<file path="config.mk">
export PLATFORM = ihp-sg13g2
export DESIGN_NAME = eth_rx_ctrl
export DESIGN_NICKNAME = d
export VERILOG_FILES = /design/src/rtl/eth_rx_ctrl.sv
export SDC_FILE = /design/constraint.sdc
export NUM_CORES = 1
export LEC_CHECK = 0
export BUFFER_PORTS_ARGS = -buffer_cell sg13g2_buf_2
export CORE_ASPECT_RATIO = 1.1
export CORE_MARGIN = 18
export CORE_UTILIZATION = 56
export DETAILED_ROUTE_END_ITERATION = 7
export PLACE_DENSITY = 0.78
export SETUP_SLACK_MARGIN = 0.2
export SKIP_CTS_REPAIR_TIMING = 1
export SLEW_MARGIN = 20
export SYNTH_ARGS = -nofsm -noshare
export SYNTH_HDL_FRONTEND = slang
export SYNTH_SLANG_ARGS = --single-unit
</file>
<file path="constraint.sdc">
create_clock -name Clk -period 1.65 [get_ports Clk]
set_input_delay 0.2475 -clock Clk [delete_from_list [all_inputs] [get_ports Clk]]
set_output_delay 0.2475 -clock Clk [all_outputs]
set_load 0.1 [all_outputs]
</file>
<file path="src/rtl/eth_rx_ctrl.sv">
// -----------------------------------------------------------------------------
// eth_rx_pkg / eth_rx_ctrl
//
// RMII (2-bit) Ethernet receive controller. It hunts for a preamble and SFD,
// reassembles bytes from dibits, filters on destination address, keeps a
// running CRC-32 and reports the frame status once per frame.
//
// Parameters
//   pMAC_ADDR         station unicast address, byte 0 (MSB) first on the wire
//   pMAX_FRAME_BYTES  largest legal frame, DEST_ADDR through FCS
//   pMIN_FRAME_BYTES  smallest legal frame, DEST_ADDR through FCS
//
// Ports
//   Clk               50 MHz RMII reference clock
//   Rst               synchronous, active-high reset
//   Rx_Dv             RMII CRS_DV
//   Rxd[1:0]          RMII receive dibit, bit 0 earliest on the wire
//   Byte_Vld          one-cycle strobe, Byte_Data valid
//   Byte_Data[7:0]    received byte (DEST_ADDR through FCS)
//   Byte_Sof          with Byte_Vld on the first DEST_ADDR byte
//   Frame_Done        one-cycle end-of-frame strobe
//   Frame_Ok          no error flag set (valid with Frame_Done)
//   Crc_Err           FCS check failed
//   Len_Err           frame too short or too long
//   Addr_Err          destination address not accepted
//   Align_Err         frame ended on a partial byte
//   Rx_Ctrl_FSM_State current controller state
//
// The status flags are held from Frame_Done until the next SFD.
// -----------------------------------------------------------------------------
package eth_rx_pkg;

    typedef enum logic [2:0] {
        IDLE      = 3'd0,
        PREAMBLE  = 3'd1,
        DEST_ADDR = 3'd2,
        SRC_ADDR  = 3'd3,
        LEN_TYPE  = 3'd4,
        DATA      = 3'd5,
        DROP      = 3'd6
    } eth_rx_ctrl_state_t;

endpackage

module eth_rx_ctrl
    import eth_rx_pkg::*;
#(
    parameter logic [47:0] pMAC_ADDR        = 48'h02_00_00_00_00_01,
    parameter int          pMAX_FRAME_BYTES = 1518,
    parameter int          pMIN_FRAME_BYTES = 64
) (
    input  logic               Clk,
    input  logic               Rst,
    input  logic               Rx_Dv,
    input  logic [1:0]         Rxd,
    output logic               Byte_Vld,
    output logic [7:0]         Byte_Data,
    output logic               Byte_Sof,
    output logic               Frame_Done,
    output logic               Frame_Ok,
    output logic               Crc_Err,
    output logic               Len_Err,
    output logic               Addr_Err,
    output logic               Align_Err,
    output eth_rx_ctrl_state_t Rx_Ctrl_FSM_State
);

    localparam logic [31:0] CRC_POLY    = 32'hEDB88320;
    localparam logic [31:0] CRC_INIT    = 32'hFFFFFFFF;
    // Register value left behind after running a correct FCS through the CRC.
    localparam logic [31:0] CRC_RESIDUE = 32'hDEBB20E3;
    localparam logic [10:0] MAX_P1      = 11'(pMAX_FRAME_BYTES + 1);
    localparam logic [10:0] MIN_LEN     = 11'(pMIN_FRAME_BYTES);
    localparam logic [10:0] END_DEST    = 11'd6;
    localparam logic [10:0] END_SRC     = 11'd12;
    localparam logic [10:0] END_LEN     = 11'd14;

    // ------------------------------------------------------------------
    // State and datapath registers
    // ------------------------------------------------------------------
    eth_rx_ctrl_state_t state_reg, state_next;
    logic [1:0]  dibit_cnt_reg, dibit_cnt_next;
    logic [5:0]  shift_reg, shift_next;      // three most recent dibits
    logic [10:0] byte_cnt_reg, byte_cnt_next;
    logic [31:0] crc_reg, crc_next;
    logic [39:0] dest_reg, dest_next;        // first five DEST_ADDR bytes
    logic        addr_pend_reg, addr_pend_next;
    logic        len_pend_reg, len_pend_next;
    logic        report_reg, report_next;    // DROP must finish with Frame_Done

    logic        byte_vld_reg, byte_vld_next;
    logic [7:0]  byte_data_reg, byte_data_next;
    logic        byte_sof_reg, byte_sof_next;
    logic        frame_done_reg, frame_done_next;
    logic        frame_ok_reg, frame_ok_next;
    logic        crc_err_reg, crc_err_next;
    logic        len_err_reg, len_err_next;
    logic        addr_err_reg, addr_err_next;
    logic        align_err_reg, align_err_next;

    // ------------------------------------------------------------------
    // Byte assembly helpers
    // ------------------------------------------------------------------
    logic [7:0]  assembled;      // byte completed by the current dibit
    logic [47:0] dest_cand;      // full destination if this is byte 6
    logic [5:0]  byte_is_mac;
    logic [5:0]  byte_is_bcast;
    logic        addr_match;
    logic [10:0] byte_cnt_inc;
    logic        byte_done;

    // Dibits arrive LSB first, so the newest dibit lands in the top bits.
    assign assembled    = {Rxd, shift_reg};
    assign dest_cand    = {dest_reg, assembled};
    assign byte_cnt_inc = byte_cnt_reg + 11'd1;
    assign byte_done    = (dibit_cnt_reg == 2'd3);

    generate
        for (genvar gi = 0; gi < 6; gi++) begin : g_addr_cmp
            assign byte_is_mac[gi]   = (dest_cand[8*gi +: 8] == pMAC_ADDR[8*gi +: 8]);
            assign byte_is_bcast[gi] = (dest_cand[8*gi +: 8] == 8'hFF);
        end
    endgenerate

    assign addr_match = (&byte_is_mac) | (&byte_is_bcast);

    // Reflected CRC-32, one byte per call.
    function automatic logic [31:0] crc32_byte(input logic [31:0] crc_in,
                                               input logic [7:0]  data);
        logic [31:0] c;
        c = crc_in ^ {24'd0, data};
        for (int i = 0; i < 8; i++) begin
            c = c[0] ? ((c >> 1) ^ CRC_POLY) : (c >> 1);
        end
        return c;
    endfunction

    // ------------------------------------------------------------------
    // Next-state and output logic
    // ------------------------------------------------------------------
    always_comb begin
        state_next      = state_reg;
        dibit_cnt_next  = dibit_cnt_reg;
        shift_next      = shift_reg;
        byte_cnt_next   = byte_cnt_reg;
        crc_next        = crc_reg;
        dest_next       = dest_reg;
        addr_pend_next  = addr_pend_reg;
        len_pend_next   = len_pend_reg;
        report_next     = report_reg;
        byte_vld_next   = 1'b0;
        byte_data_next  = byte_data_reg;
        byte_sof_next   = 1'b0;
        frame_done_next = 1'b0;
        frame_ok_next   = frame_ok_reg;
        crc_err_next    = crc_err_reg;
        len_err_next    = len_err_reg;
        addr_err_next   = addr_err_reg;
        align_err_next  = align_err_reg;

        case (state_reg)
            IDLE: begin
                if (Rx_Dv && (Rxd == 2'b01)) begin
                    state_next = PREAMBLE;
                end
            end

            PREAMBLE: begin
                if (!Rx_Dv) begin
                    state_next = IDLE;
                end else begin
                    case (Rxd)
                        2'b01: state_next = PREAMBLE;
                        2'b11: begin
                            // SFD complete: fresh frame, previous status released.
                            state_next     = DEST_ADDR;
                            dibit_cnt_next = 2'd0;
                            shift_next     = 6'd0;
                            byte_cnt_next  = 11'd0;
                            crc_next       = CRC_INIT;
                            dest_next      = 40'd0;
                            addr_pend_next = 1'b0;
                            len_pend_next  = 1'b0;
                            report_next    = 1'b0;
                            frame_ok_next  = 1'b0;
                            crc_err_next   = 1'b0;
                            len_err_next   = 1'b0;
                            addr_err_next  = 1'b0;
                            align_err_next = 1'b0;
                        end
                        default: begin
                            // Broken preamble: swallow the burst silently.
                            state_next  = DROP;
                            report_next = 1'b0;
                        end
                    endcase
                end
            end

            DEST_ADDR, SRC_ADDR, LEN_TYPE, DATA: begin
                if (!Rx_Dv) begin
                    state_next      = IDLE;
                    frame_done_next = 1'b1;
                    align_err_next  = (dibit_cnt_reg != 2'd0);
                    len_err_next    = (byte_cnt_reg < MIN_LEN);
                    crc_err_next    = (crc_reg != CRC_RESIDUE);
                    addr_err_next   = 1'b0;
                    frame_ok_next   = (dibit_cnt_reg == 2'd0) &&
                                      (byte_cnt_reg >= MIN_LEN) &&
                                      (crc_reg == CRC_RESIDUE);
                end else begin
                    dibit_cnt_next = dibit_cnt_reg + 2'd1;
                    shift_next     = assembled[7:2];
                    if (byte_done) begin
                        byte_cnt_next = byte_cnt_inc;
                        if (byte_cnt_inc == MAX_P1) begin
                            // Oversize: the offending byte is not forwarded.
                            len_pend_next = 1'b1;
                            report_next   = 1'b1;
                            state_next    = DROP;
                        end else begin
                            byte_vld_next  = 1'b1;
                            byte_data_next = assembled;
                            byte_sof_next  = (byte_cnt_inc == 11'd1);
                            crc_next       = crc32_byte(crc_reg, assembled);
                            case (state_reg)
                                DEST_ADDR: begin
                                    dest_next = dest_cand[39:0];
                                    if (byte_cnt_inc == END_DEST) begin
                                        if (addr_match) begin
                                            state_next = SRC_ADDR;
                                        end else begin
                                            addr_pend_next = 1'b1;
                                            report_next    = 1'b1;
                                            state_next     = DROP;
                                        end
                                    end
                                end
                                SRC_ADDR: begin
                                    if (byte_cnt_inc == END_SRC) begin
                                        state_next = LEN_TYPE;
                                    end
                                end
                                LEN_TYPE: begin
                                    if (byte_cnt_inc == END_LEN) begin
                                        state_next = DATA;
                                    end
                                end
                                default: begin
                                end
                            endcase
                        end
                    end
                end
            end

            DROP: begin
                if (!Rx_Dv) begin
                    state_next = IDLE;
                    if (report_reg) begin
                        frame_done_next = 1'b1;
                        frame_ok_next   = 1'b0;
                        crc_err_next    = 1'b0;
                        align_err_next  = 1'b0;
                        addr_err_next   = addr_pend_reg;
                        len_err_next    = len_pend_reg;
                    end
                end
            end

            default: begin
                state_next = IDLE;
            end
        endcase
    end

    // ------------------------------------------------------------------
    // Registers
    // ------------------------------------------------------------------
    always_ff @(posedge Clk) begin
        if (Rst) begin
            state_reg      <= IDLE;
            dibit_cnt_reg  <= 2'd0;
            shift_reg      <= 6'd0;
            byte_cnt_reg   <= 11'd0;
            crc_reg        <= CRC_INIT;
            dest_reg       <= 40'd0;
            addr_pend_reg  <= 1'b0;
            len_pend_reg   <= 1'b0;
            report_reg     <= 1'b0;
            byte_vld_reg   <= 1'b0;
            byte_data_reg  <= 8'd0;
            byte_sof_reg   <= 1'b0;
            frame_done_reg <= 1'b0;
            frame_ok_reg   <= 1'b0;
            crc_err_reg    <= 1'b0;
            len_err_reg    <= 1'b0;
            addr_err_reg   <= 1'b0;
            align_err_reg  <= 1'b0;
        end else begin
            state_reg      <= state_next;
            dibit_cnt_reg  <= dibit_cnt_next;
            shift_reg      <= shift_next;
            byte_cnt_reg   <= byte_cnt_next;
            crc_reg        <= crc_next;
            dest_reg       <= dest_next;
            addr_pend_reg  <= addr_pend_next;
            len_pend_reg   <= len_pend_next;
            report_reg     <= report_next;
            byte_vld_reg   <= byte_vld_next;
            byte_data_reg  <= byte_data_next;
            byte_sof_reg   <= byte_sof_next;
            frame_done_reg <= frame_done_next;
            frame_ok_reg   <= frame_ok_next;
            crc_err_reg    <= crc_err_next;
            len_err_reg    <= len_err_next;
            addr_err_reg   <= addr_err_next;
            align_err_reg  <= align_err_next;
        end
    end

    assign Byte_Vld          = byte_vld_reg;
    assign Byte_Data         = byte_data_reg;
    assign Byte_Sof          = byte_sof_reg;
    assign Frame_Done        = frame_done_reg;
    assign Frame_Ok          = frame_ok_reg;
    assign Crc_Err           = crc_err_reg;
    assign Len_Err           = len_err_reg;
    assign Addr_Err          = addr_err_reg;
    assign Align_Err         = align_err_reg;
    assign Rx_Ctrl_FSM_State = state_reg;

endmodule

</file>
==> results of run 1 <==
## logic make-up after synthesis
family / synth area share [%]
AO/OA/AOI/OAI: 14.8
XOR/XNOR: 8.17
buffers and inverters: 7.97
flip-flops: 45.1
multiplexers: 0.444
other: 0.0592
AND/OR/NAND/NOR: 23.4
## worst max-delay path, cell delays in order, from the launching register on
cell and delay, ps:
dfrbpq_1 250, nand4_1 190, nor4_1 280, nand3_1 160, buf_2 120, buf_1 90, a21oi_1 100, a221oi_1 120
mux2_1 140
## final timing paths
kind	from	end	slack [ps]	cells after the start
worst max-delay path	shift_reg[0]$_SDFFE_PP0P_	Rx_Ctrl_FSM_State[2]$_SDFFE_PP0P_	100	8
worst max register to register	shift_reg[0]$_SDFFE_PP0P_	Rx_Ctrl_FSM_State[2]$_SDFFE_PP0P_	100	8
worst min register to register	Len_Err$_SDFFE_PP0P_	Len_Err$_SDFFE_PP0P_	300	2
worst min-delay path	Rst	byte_cnt_reg[5]$_SDFFE_PP0P_	40	2
## layer usage
metal | wire length (microns) | track usage [%]
Metal5 | 36 | 0
Metal2 | 14400 | 28.8
Metal4 | 2780 | 1.04
Metal3 | 11300 | 15.3
## cell usage after synthesis
master	number	share of area [%]
and4_1	3	0.36
nor4_1	26	2.3
nor2_1	38	2.2
nand3b_1	6	0.62
o21ai_1	78	5.8
a21o_1	4	0.41
buf_1	49	2.9
a22oi_1	13	1.2
dfrbpq_1	113	45
buf_16	1	0.37
xnor2_1	57	6.7
buf_8	9	1.7
nor2b_1	7	0.52
tiehi	1	0.059
buf_2	16	1.2
nand2b_1	20	1.5
and3_1	3	0.31
mux2_1	3	0.44
nand4_1	69	6.1
buf_4	5	0.59
nand3_1	20	1.5
or4_1	5	0.59
inv_1	27	1.2
and2_1	11	0.81
a21oi_1	85	6.3
or3_1	1	0.10
or2_1	15	1.1
nor3_2	4	0.53
nand2_1	60	3.6
nor3_1	17	1.3
a221oi_1	10	1.2
xor2_1	12	1.4
## power by group through the flow
stage | Combinational (mW) | Clock, mW | Sequential (mW)
2_1_floorplan | 1.42 | 0 | 3.96
3_3_place_gp | 1.95 | 0 | 3.87
3_5_place_dp | 2.02 | 0 | 3.87
4_1_cts | 2.05 | 4.06 | 3.85
5_1_grt | 2.60 | 4.24 | 3.86
6_report | 2.44 | 4.06 | 3.85
## metrics by stage
step                      instance area [sq um]  instances
final                                     15800       1069
after detailed placement                  13400        963
after floorplan                           13100        900
after CTS                                 15000       1027
after global placement                    13400        962
after global routing                      15800       1069
## layout make-up
type | instances | area share [%]
Multi-Input combinational cell | 567 | 37.7
Sequential cell | 113 | 35.2
Timing Repair Buffer | 185 | 11.0
Clock buffer | 49 | 9.53
Tie cell | 113 | 5.20
Inverter | 27 | 0.931
Clock inverter | 15 | 0.517
==> results.json, run 1 <==
{
  "outcome": "complete, but fails checks",
  "violations": "max-fanout violations",
  "post-route-drc-count": 0,
  "tightest_slew_ps": 337,
  "p_sw_share_pct": 26.9,
  "synth.avg_cell_area_sq_um": 15.6,
  "seq_area_sq_um": 5560,
  "routed_wirelength_microns": 28400,
  "clockBufferDepth": 3,
  "htreeDepth": 5,
  "vdd_drop_max_v": 0.00976,
  "cts_tree": "built",
  "die_w_microns": 177,
  "yosys_warnings": 1,
  "grt_pass1_vias": 6462,
  "finClkSkew_ps": 10.6,
  "netlist_area_sq_um": 12300,
  "numCtsBuffers": 49,
  "largest_reg_flops": 40,
  "grt_pass1_wl_microns": 42800,
  "required_ps": 1890,
  "ys_types": 32,
  "rsz0062_at_grt": "true",
  "max_freq_mhz": 644,
  "grt_max_degree": 17,
  "routed-via-count": 7030,
  "setup_tns_ps": 0,
  "powerDensity_nw_per_um2": 656,
  "cp-start-kind": "flop",
  "drv_fanout": 1,
  "dp_hpwl_microns": 19300,
  "finalCritPeriodShare_pct": 94.1,
  "netlist_instances": 788,
  "crit_arrival_ps": 1800,
  "port_buffers": 23,
  "cap_violations": 0,
  "drt_first_pass_iters": 5,
  "critPathMaxFanout": 4,
  "final_core_util_pct": 74.2,
  "vias_per_cell": 6.58,
  "hold_violations": 0,
  "diodes": 0,
  "final_common_cell": "tiehi",
  "multi_input_area_sq_um": 5940,
  "core.rowCount": 40,
  "crit_type": "flop to flop",
  "antenna_left": 0,
  "period_minus_slack_ps": 1550,
  "antenna_found_initial": 0,
  "dieArea_sq_um": 33900,
  "grt_use_total_pct": 10.9,
  "drv_slew": 0,
  "p_total_mw": 10.3,
  "die_h_microns": 191,
  "power_frac_clock_pct": 39.2,
  "min-delay-path-class": "input port to flop",
  "area_delta_synth_final_pct": 28.7,
  "nNetsFinal": 1061,
  "cts_sinks": 113,
  "drt-initial-drc-count": 568,
  "p_sw_mw": 2.79,
  "clk_latency_ps": 370,
  "ys_seq_elements": 113,
  "p_int_mw": 7.56,
  "grt_overflow": 0,
  "num_io_pins": 24,
  "finalSetupViolCount": 0,
  "tapCellCount": 0,
  "drive_above_1_share_pct": 15.3,
  "place_congestion": 0.548,
  "fillers": 897,
  "setup_slack_ps": 96.7,
  "clkSlewWorstSetupHoldPaths_ps": 20,
  "slew_headroom_pct": 86.5,
  "core_area_sq_um": 21300,
  "sequentialPowerShare_pct": 37.2,
  "combPwrFrac_pct": 23.5,
  "dp_slack_ps": 21.2,
  "p_leak_nw": 461,
  "final_cell_mix": "113 x tiehi, 112 x buf_1, 102 x dfrbpq_1",
  "routedWlPerCell_microns": 26.6,
  "initial_utilization_pct": 57.7,
  "cts_root_buf": "buf_8",
  "end_kind": "flop",
  "timing.hold.ws_ps": 41.5,
  "seq_area_frac_synth_pct": 45.1
}
No activity file was read; power rests on OpenSTA's default activity.
==> inputs of run 2 (changes only) <==
--- a/config.mk
+++ b/config.mk
@@ -11,6 +11,7 @@
 export CORE_UTILIZATION = 56
 export DETAILED_ROUTE_END_ITERATION = 7
 export PLACE_DENSITY = 0.78
+export RECOVER_POWER = 100
 export SETUP_SLACK_MARGIN = 0.2
 export SKIP_CTS_REPAIR_TIMING = 1
 export SLEW_MARGIN = 20
==> run 2 against run 1 <==
Against the previous run:
- the run still ends with max-fanout violations unresolved
- wire length down 0.53%
- die area unchanged
- combinational power down 3%
- critical path depth unchanged
- largest cell class unchanged
- final area down 0.77%
- critical endpoint unchanged
==> results.json, run 2 (synthesis gave the netlist of run 1 again) <==
{
  "wl_metal3_microns": 11200,
  "critPathMaxStageDelay_ps": 280,
  "powerDensity_nw_per_um2": 657,
  "antenna_left": 0,
  "drv_fanout": 1,
  "slew_headroom_pct": 82.6,
  "rsz0062_at_grt": "true",
  "dp_hpwl_microns": 19300,
  "cp-start-kind": "flop",
  "die_w_microns": 177,
  "tapCellCount": 0,
  "routed_wirelength_microns": 28300,
  "htreeDepth": 5,
  "area_delta_synth_final_pct": 27.7,
  "vdd_drop_max_v": 0.00983,
  "drv_slew": 0,
  "die_h_microns": 191,
  "core_area_sq_um": 21300,
  "final_common_cell": "buf_1",
  "finalNonFillerCells": 1069,
  "final_cell_mix": "140 x buf_1, 113 x tiehi, 102 x dfrbpq_1",
  "grt_pass1_vias": 6462,
  "cts_root_buf": "buf_8",
  "port_buffers": 23,
  "max_freq_mhz": 639,
  "setup_tns_ps": 0,
  "numCtsBuffers": 49,
  "endpoint": "Rx_Ctrl_FSM_State[2]$_SDFFE_PP0P_",
  "critPathMaxFanout": 4,
  "initial_utilization_pct": 57.7,
  "cap_violations": 0,
  "crit_slowest_cell": "nor4_1",
  "seq_area_sq_um": 5560,
  "crit_start": "shift_reg[0]$_SDFFE_PP0P_",
  "p_total_mw": 10.3,
  "routed-wl-metal4_microns": 3050,
  "violations": "max-fanout violations",
  "drt_first_pass_iters": 5,
  "crit_path_cell_trace": "nand4_1 > nor4_1 > nand3_1 > buf_2 > buf_1 > a21oi_1 > a221oi_1 > mux2_1",
  "placedCellCount": 963,
  "final_cell_area_sq_um": 15700,
  "drt-initial-drc-count": 588,
  "r2r-end": "Rx_Ctrl_FSM_State[2]$_SDFFE_PP0P_",
  "reg2reg_depth": 8,
  "r2r-start": "shift_reg[0]$_SDFFE_PP0P_",
  "routed-via-count": 7061,
  "hold_path.startpoint": "Rst",
  "clkSlewWorstSetupHoldPaths_ps": 20,
  "core.rowCount": 40,
  "finalSetupViolCount": 0,
  "clockBufferDepth": 3,
  "min-delay-path-class": "input port to flop",
  "cp_num_buf_inv": 2,
  "crit_arrival_ps": 1810,
  "required_ps": 1890,
  "outcome": "complete, but fails checks",
  "p_leak_nw": 462,
  "grt_use_total_pct": 10.9,
  "grt_max_degree": 17,
  "wl_metal2_microns": 14000,
  "grt_overflow": 0,
  "num_io_pins": 24,
  "period_minus_slack_ps": 1570,
  "routedWlPerCell_microns": 26.5,
  "multi_input_area_sq_um": 5890,
  "hold_violations": 0,
  "finalCritPeriodShare_pct": 94.9,
  "cts_sinks": 113,
  "place_congestion": 0.548,
  "dieArea_sq_um": 33900,
  "drive_above_1_share_pct": 11.9,
  "diodes": 0,
  "r2r_setup_slack_ps": 80,
  "final_core_util_pct": 73.6,
  "crit_cells": 8,
  "finClkSkew_ps": 10.7,
  "placedInstanceArea_sq_um": 13400,
  "cts_tree": "built",
  "clk_latency_ps": 370,
  "tightest_slew_ps": 435,
  "nNetsFinal": 1061,
  "fillers": 924,
  "end_kind": "flop",
  "antenna_found_initial": 0,
  "vias_per_cell": 6.61,
  "post-route-drc-count": 0,
  "path_delay_family": "simple AND/OR/NAND/NOR gates",
  "crit_type": "flop to flop",
  "largest_reg_flops": 40,
  "grt_pass1_wl_microns": 42800
}
## run 2: cell count changes in the layout (fill, tap and decap cells not counted), moves of 2 or more
| cell | change |
|---|---|
| buf_1 | +28 |
| buf_2 | -26 |
| a21oi_2 | -2 |
| a21oi_1 | +2 |
| nor3_1 | +4 |
| nor3_2 | -4 |
## run 2: area by class of cell
cell class / instances / area share [%]
clock inverter: 15 / 0.521
timing repair buffer: 185 / 10.6
clock buffer: 49 / 9.60
multi-input combinational: 567 / 37.6
sequential: 113 / 35.5
inverter: 27 / 0.938
tie: 113 / 5.24
## run 2: worst min path at each step
stage | to | slack [ps] | depth (start not counted)
5_1_grt | byte_cnt_reg[5]$_SDFFE_PP0P_ | 8 | 2
3_3_place_gp | Len_Err$_SDFFE_PP0P_ | 290 | 2
2_1_floorplan | len_pend_reg$_SDFFE_PP0P_ | 260 | 2
6_report | byte_cnt_reg[5]$_SDFFE_PP0P_ | 40 | 2
3_5_place_dp | Len_Err$_SDFFE_PP0P_ | 290 | 2
4_1_cts | byte_cnt_reg[4]$_SDFFE_PP0P_ | 20 | 2
## run 2: stage by stage
| step | setup slack (ps) | hold WS, ps |
|---|---|---|
| finish | 84.8 | 39.4 |
| global route | 12.4 | 8.12 |
| CTS | -15.6 | 19.4 |
| detailed placement | 21.2 | 295 |
| global placement | 38.8 | 285 |
| floorplan | 132 | 262 |
## run 2: power breakdown
| part | switching (mW) | total [mW] | internal, mW |
|---|---|---|---|
| clock network | 1.17 | 4.06 | 2.90 |
| logic | 1.52 | 2.37 | 0.857 |
| registers | 0.0907 | 3.85 | 3.76 |
| total | 2.77 | 10.3 | 7.51 |
## run 2: per-layer routing
metal / GRT usage, % / share of wire [%]
Metal2: 28.8 / 49
Metal3: 15.3 / 39
Metal4: 1.04 / 11
Metal5: 0 / 0.25
==> inputs of run 3 (changes only) <==
--- a/config.mk
+++ b/config.mk
@@ -8,13 +8,13 @@
 export BUFFER_PORTS_ARGS = -buffer_cell sg13g2_buf_2
 export CORE_ASPECT_RATIO = 1.1
 export CORE_MARGIN = 18
-export CORE_UTILIZATION = 56
+export CORE_UTILIZATION = 62
 export DETAILED_ROUTE_END_ITERATION = 7
-export PLACE_DENSITY = 0.78
+export PLACE_DENSITY = 0.82
 export RECOVER_POWER = 100
 export SETUP_SLACK_MARGIN = 0.2
 export SKIP_CTS_REPAIR_TIMING = 1
-export SLEW_MARGIN = 20
+export SLEW_MARGIN = 10
 export SYNTH_ARGS = -nofsm -noshare
 export SYNTH_HDL_FRONTEND = slang
 export SYNTH_SLANG_ARGS = --single-unit
==> constraint.sdc (replaced) <==
create_clock -name Clk -period 1.7 [get_ports Clk]
set_input_delay 0.255 -clock Clk [delete_from_list [all_inputs] [get_ports Clk]]
set_output_delay 0.255 -clock Clk [all_outputs]
set_load 0.1 [all_outputs]
==> run 3 against run 2 <==
Against the previous run:
- the run still ends with max-fanout violations unresolved
- register-to-register slack better by 80 ps
- clock skew is 2.7 ps lower
- sequential power is 3% lower
- critical path type unchanged
==> results.json, run 3 (synthesis gave the netlist of run 1 again) <==
{
  "die_w_microns": 170,
  "place_congestion": 0.539,
  "drt-initial-drc-count": 810,
  "cts_sinks": 113,
  "crit_path_cell_trace": "nand4_1 > nor4_2 > a21o_1 > a21o_2 > buf_8 > buf_1 > o21ai_1 > a21oi_1",
  "initial_utilization_pct": 64.0,
  "slew_headroom_pct": 82.0,
  "finalSetupViolCount": 0,
  "vdd_drop_max_v": 0.00622,
  "cts_root_buf": "buf_8",
  "clkSlewWorstSetupHoldPaths_ps": 30,
  "cp-start-kind": "flop",
  "clk_latency_ps": 370,
  "p_sw_mw": 2.72,
  "p_int_mw": 7.33,
  "antenna_found_initial": 0,
  "power_frac_clock_pct": 39.1,
  "powerDensity_nw_per_um2": 646,
  "finClkSkew_ps": 8.04,
  "crit_slowest_cell": "dfrbpq_2",
  "sequentialPowerShare_pct": 37.1,
  "final_common_cell": "buf_1",
  "tapCellCount": 0,
  "dp_slack_ps": -2.86,
  "largest_reg_flops": 40,
  "drive_above_1_share_pct": 11.2,
  "violations": "max-fanout violations",
  "htreeDepth": 5,
  "combPwrFrac_pct": 23.8,
  "tightest_slew_ps": 450,
  "required_ps": 1930,
  "fillers": 692,
  "final_cell_area_sq_um": 15500,
  "crit_arrival_ps": 1760,
  "drv_slew": 0,
  "routed-via-count": 7212,
  "core_area_sq_um": 19200,
  "post-route-drc-count": 0,
  "port_buffers": 23,
  "num_io_pins": 24,
  "cts_tree": "built",
  "drt_first_pass_iters": 5,
  "drv_fanout": 1,
  "final_cell_mix": "123 x buf_1, 113 x tiehi, 104 x dfrbpq_1",
  "cap_violations": 0,
  "period_minus_slack_ps": 1530,
  "crit_type": "flop to flop",
  "grt_overflow": 0,
  "end_kind": "flop",
  "grt_max_degree": 17,
  "area_delta_synth_final_pct": 26.8,
  "die_h_microns": 184,
  "finalCritPeriodShare_pct": 90.1,
  "routedWlPerCell_microns": 27.7,
  "routed_wirelength_microns": 29100,
  "antenna_left": 0,
  "min-delay-path-class": "input port to flop",
  "vias_per_cell": 6.86,
  "setup_slack_ps": 169,
  "dp_hpwl_microns": 19400,
  "core.rowCount": 38,
  "grt_pass1_vias": 6595,
  "max_freq_mhz": 653,
  "critPathMaxStageDelay_ps": 230,
  "clockBufferDepth": 3,
  "hold_violations": 0,
  "p_sw_share_pct": 27.1,
  "grt_pass1_wl_microns": 43700,
  "dieArea_sq_um": 31200,
  "diodes": 0,
  "outcome": "complete, but fails checks",
  "numCtsBuffers": 49,
  "grt_use_total_pct": 12.1,
  "placedInstanceArea_sq_um": 13300,
  "nNetsFinal": 1043,
  "p_leak_nw": 357,
  "critPathMaxFanout": 8,
  "rsz0062_at_grt": "true"
}
==> run 3: power by group through the flow <==
stage	Clock, mW	Combinational, mW	Sequential (mW)
4_1_cts	3.93	1.97	3.72
2_1_floorplan	0	1.38	3.84
3_5_place_dp	0	1.93	3.75
5_1_grt	4.09	2.55	3.73
6_report	3.93	2.39	3.72
3_3_place_gp	0	1.86	3.74
==> run 3: routing by layer <==
metal	routed length [microns]	GRT usage (%)	up-vias
Metal1	-	-	3287
Metal2	14000	32.5	3315
Metal3	11100	16.5	598
Metal4	3890	1.32	12
Metal5	76	0	-
==> run 3: critical path, delay by kind of cell (launching register included) <==
kind	cells	cell delay, ps
buffers and inverters	2	200
and+or+nand+nor	2	380
AOI/OAI and AO/OA	4	570
DFF	1	230
==> run 3: layout make-up <==
type	count	area (sq um)	share of cell area, %
clock buffers	49	1500	9.67
clock inverters	15	81.6	0.525
inverters	27	147	0.945
multi-input cells	567	5850	37.6
flip-flops and latches	113	5550	35.7
tie cells	113	820	5.27
repair buffers	167	1590	10.2
==> run 3: through the flow <==
step	cells	hold slack, ps	total power, mW	util [%]	setup TNS, ps
after CTS	1017	53.9	9.62	77.9	-195
final	1051	73.4	10.0	81.1	0
after floorplan	900	262	5.22	-	0
after detailed placement	953	297	5.67	69.6	-3.42
after global placement	953	277	5.60	69.6	0
after global routing	1051	49.9	10.4	81.1	0
==> run 3: final timing paths <==
check	startpoint	to	slack, ps	cells after the start
setup reg to reg	byte_cnt_reg[2]$_SDFFE_PP0P_	dest_reg[39]$_SDFFE_PP0P_	170	8
hold reg to reg	Byte_Data[7]$_SDFFE_PP0P_	Byte_Data[7]$_SDFFE_PP0P_	310	2
setup / recovery	byte_cnt_reg[2]$_SDFFE_PP0P_	dest_reg[39]$_SDFFE_PP0P_	170	8
hold / removal	Rx_Dv	Frame_Done$_SDFF_PP0_	70	2
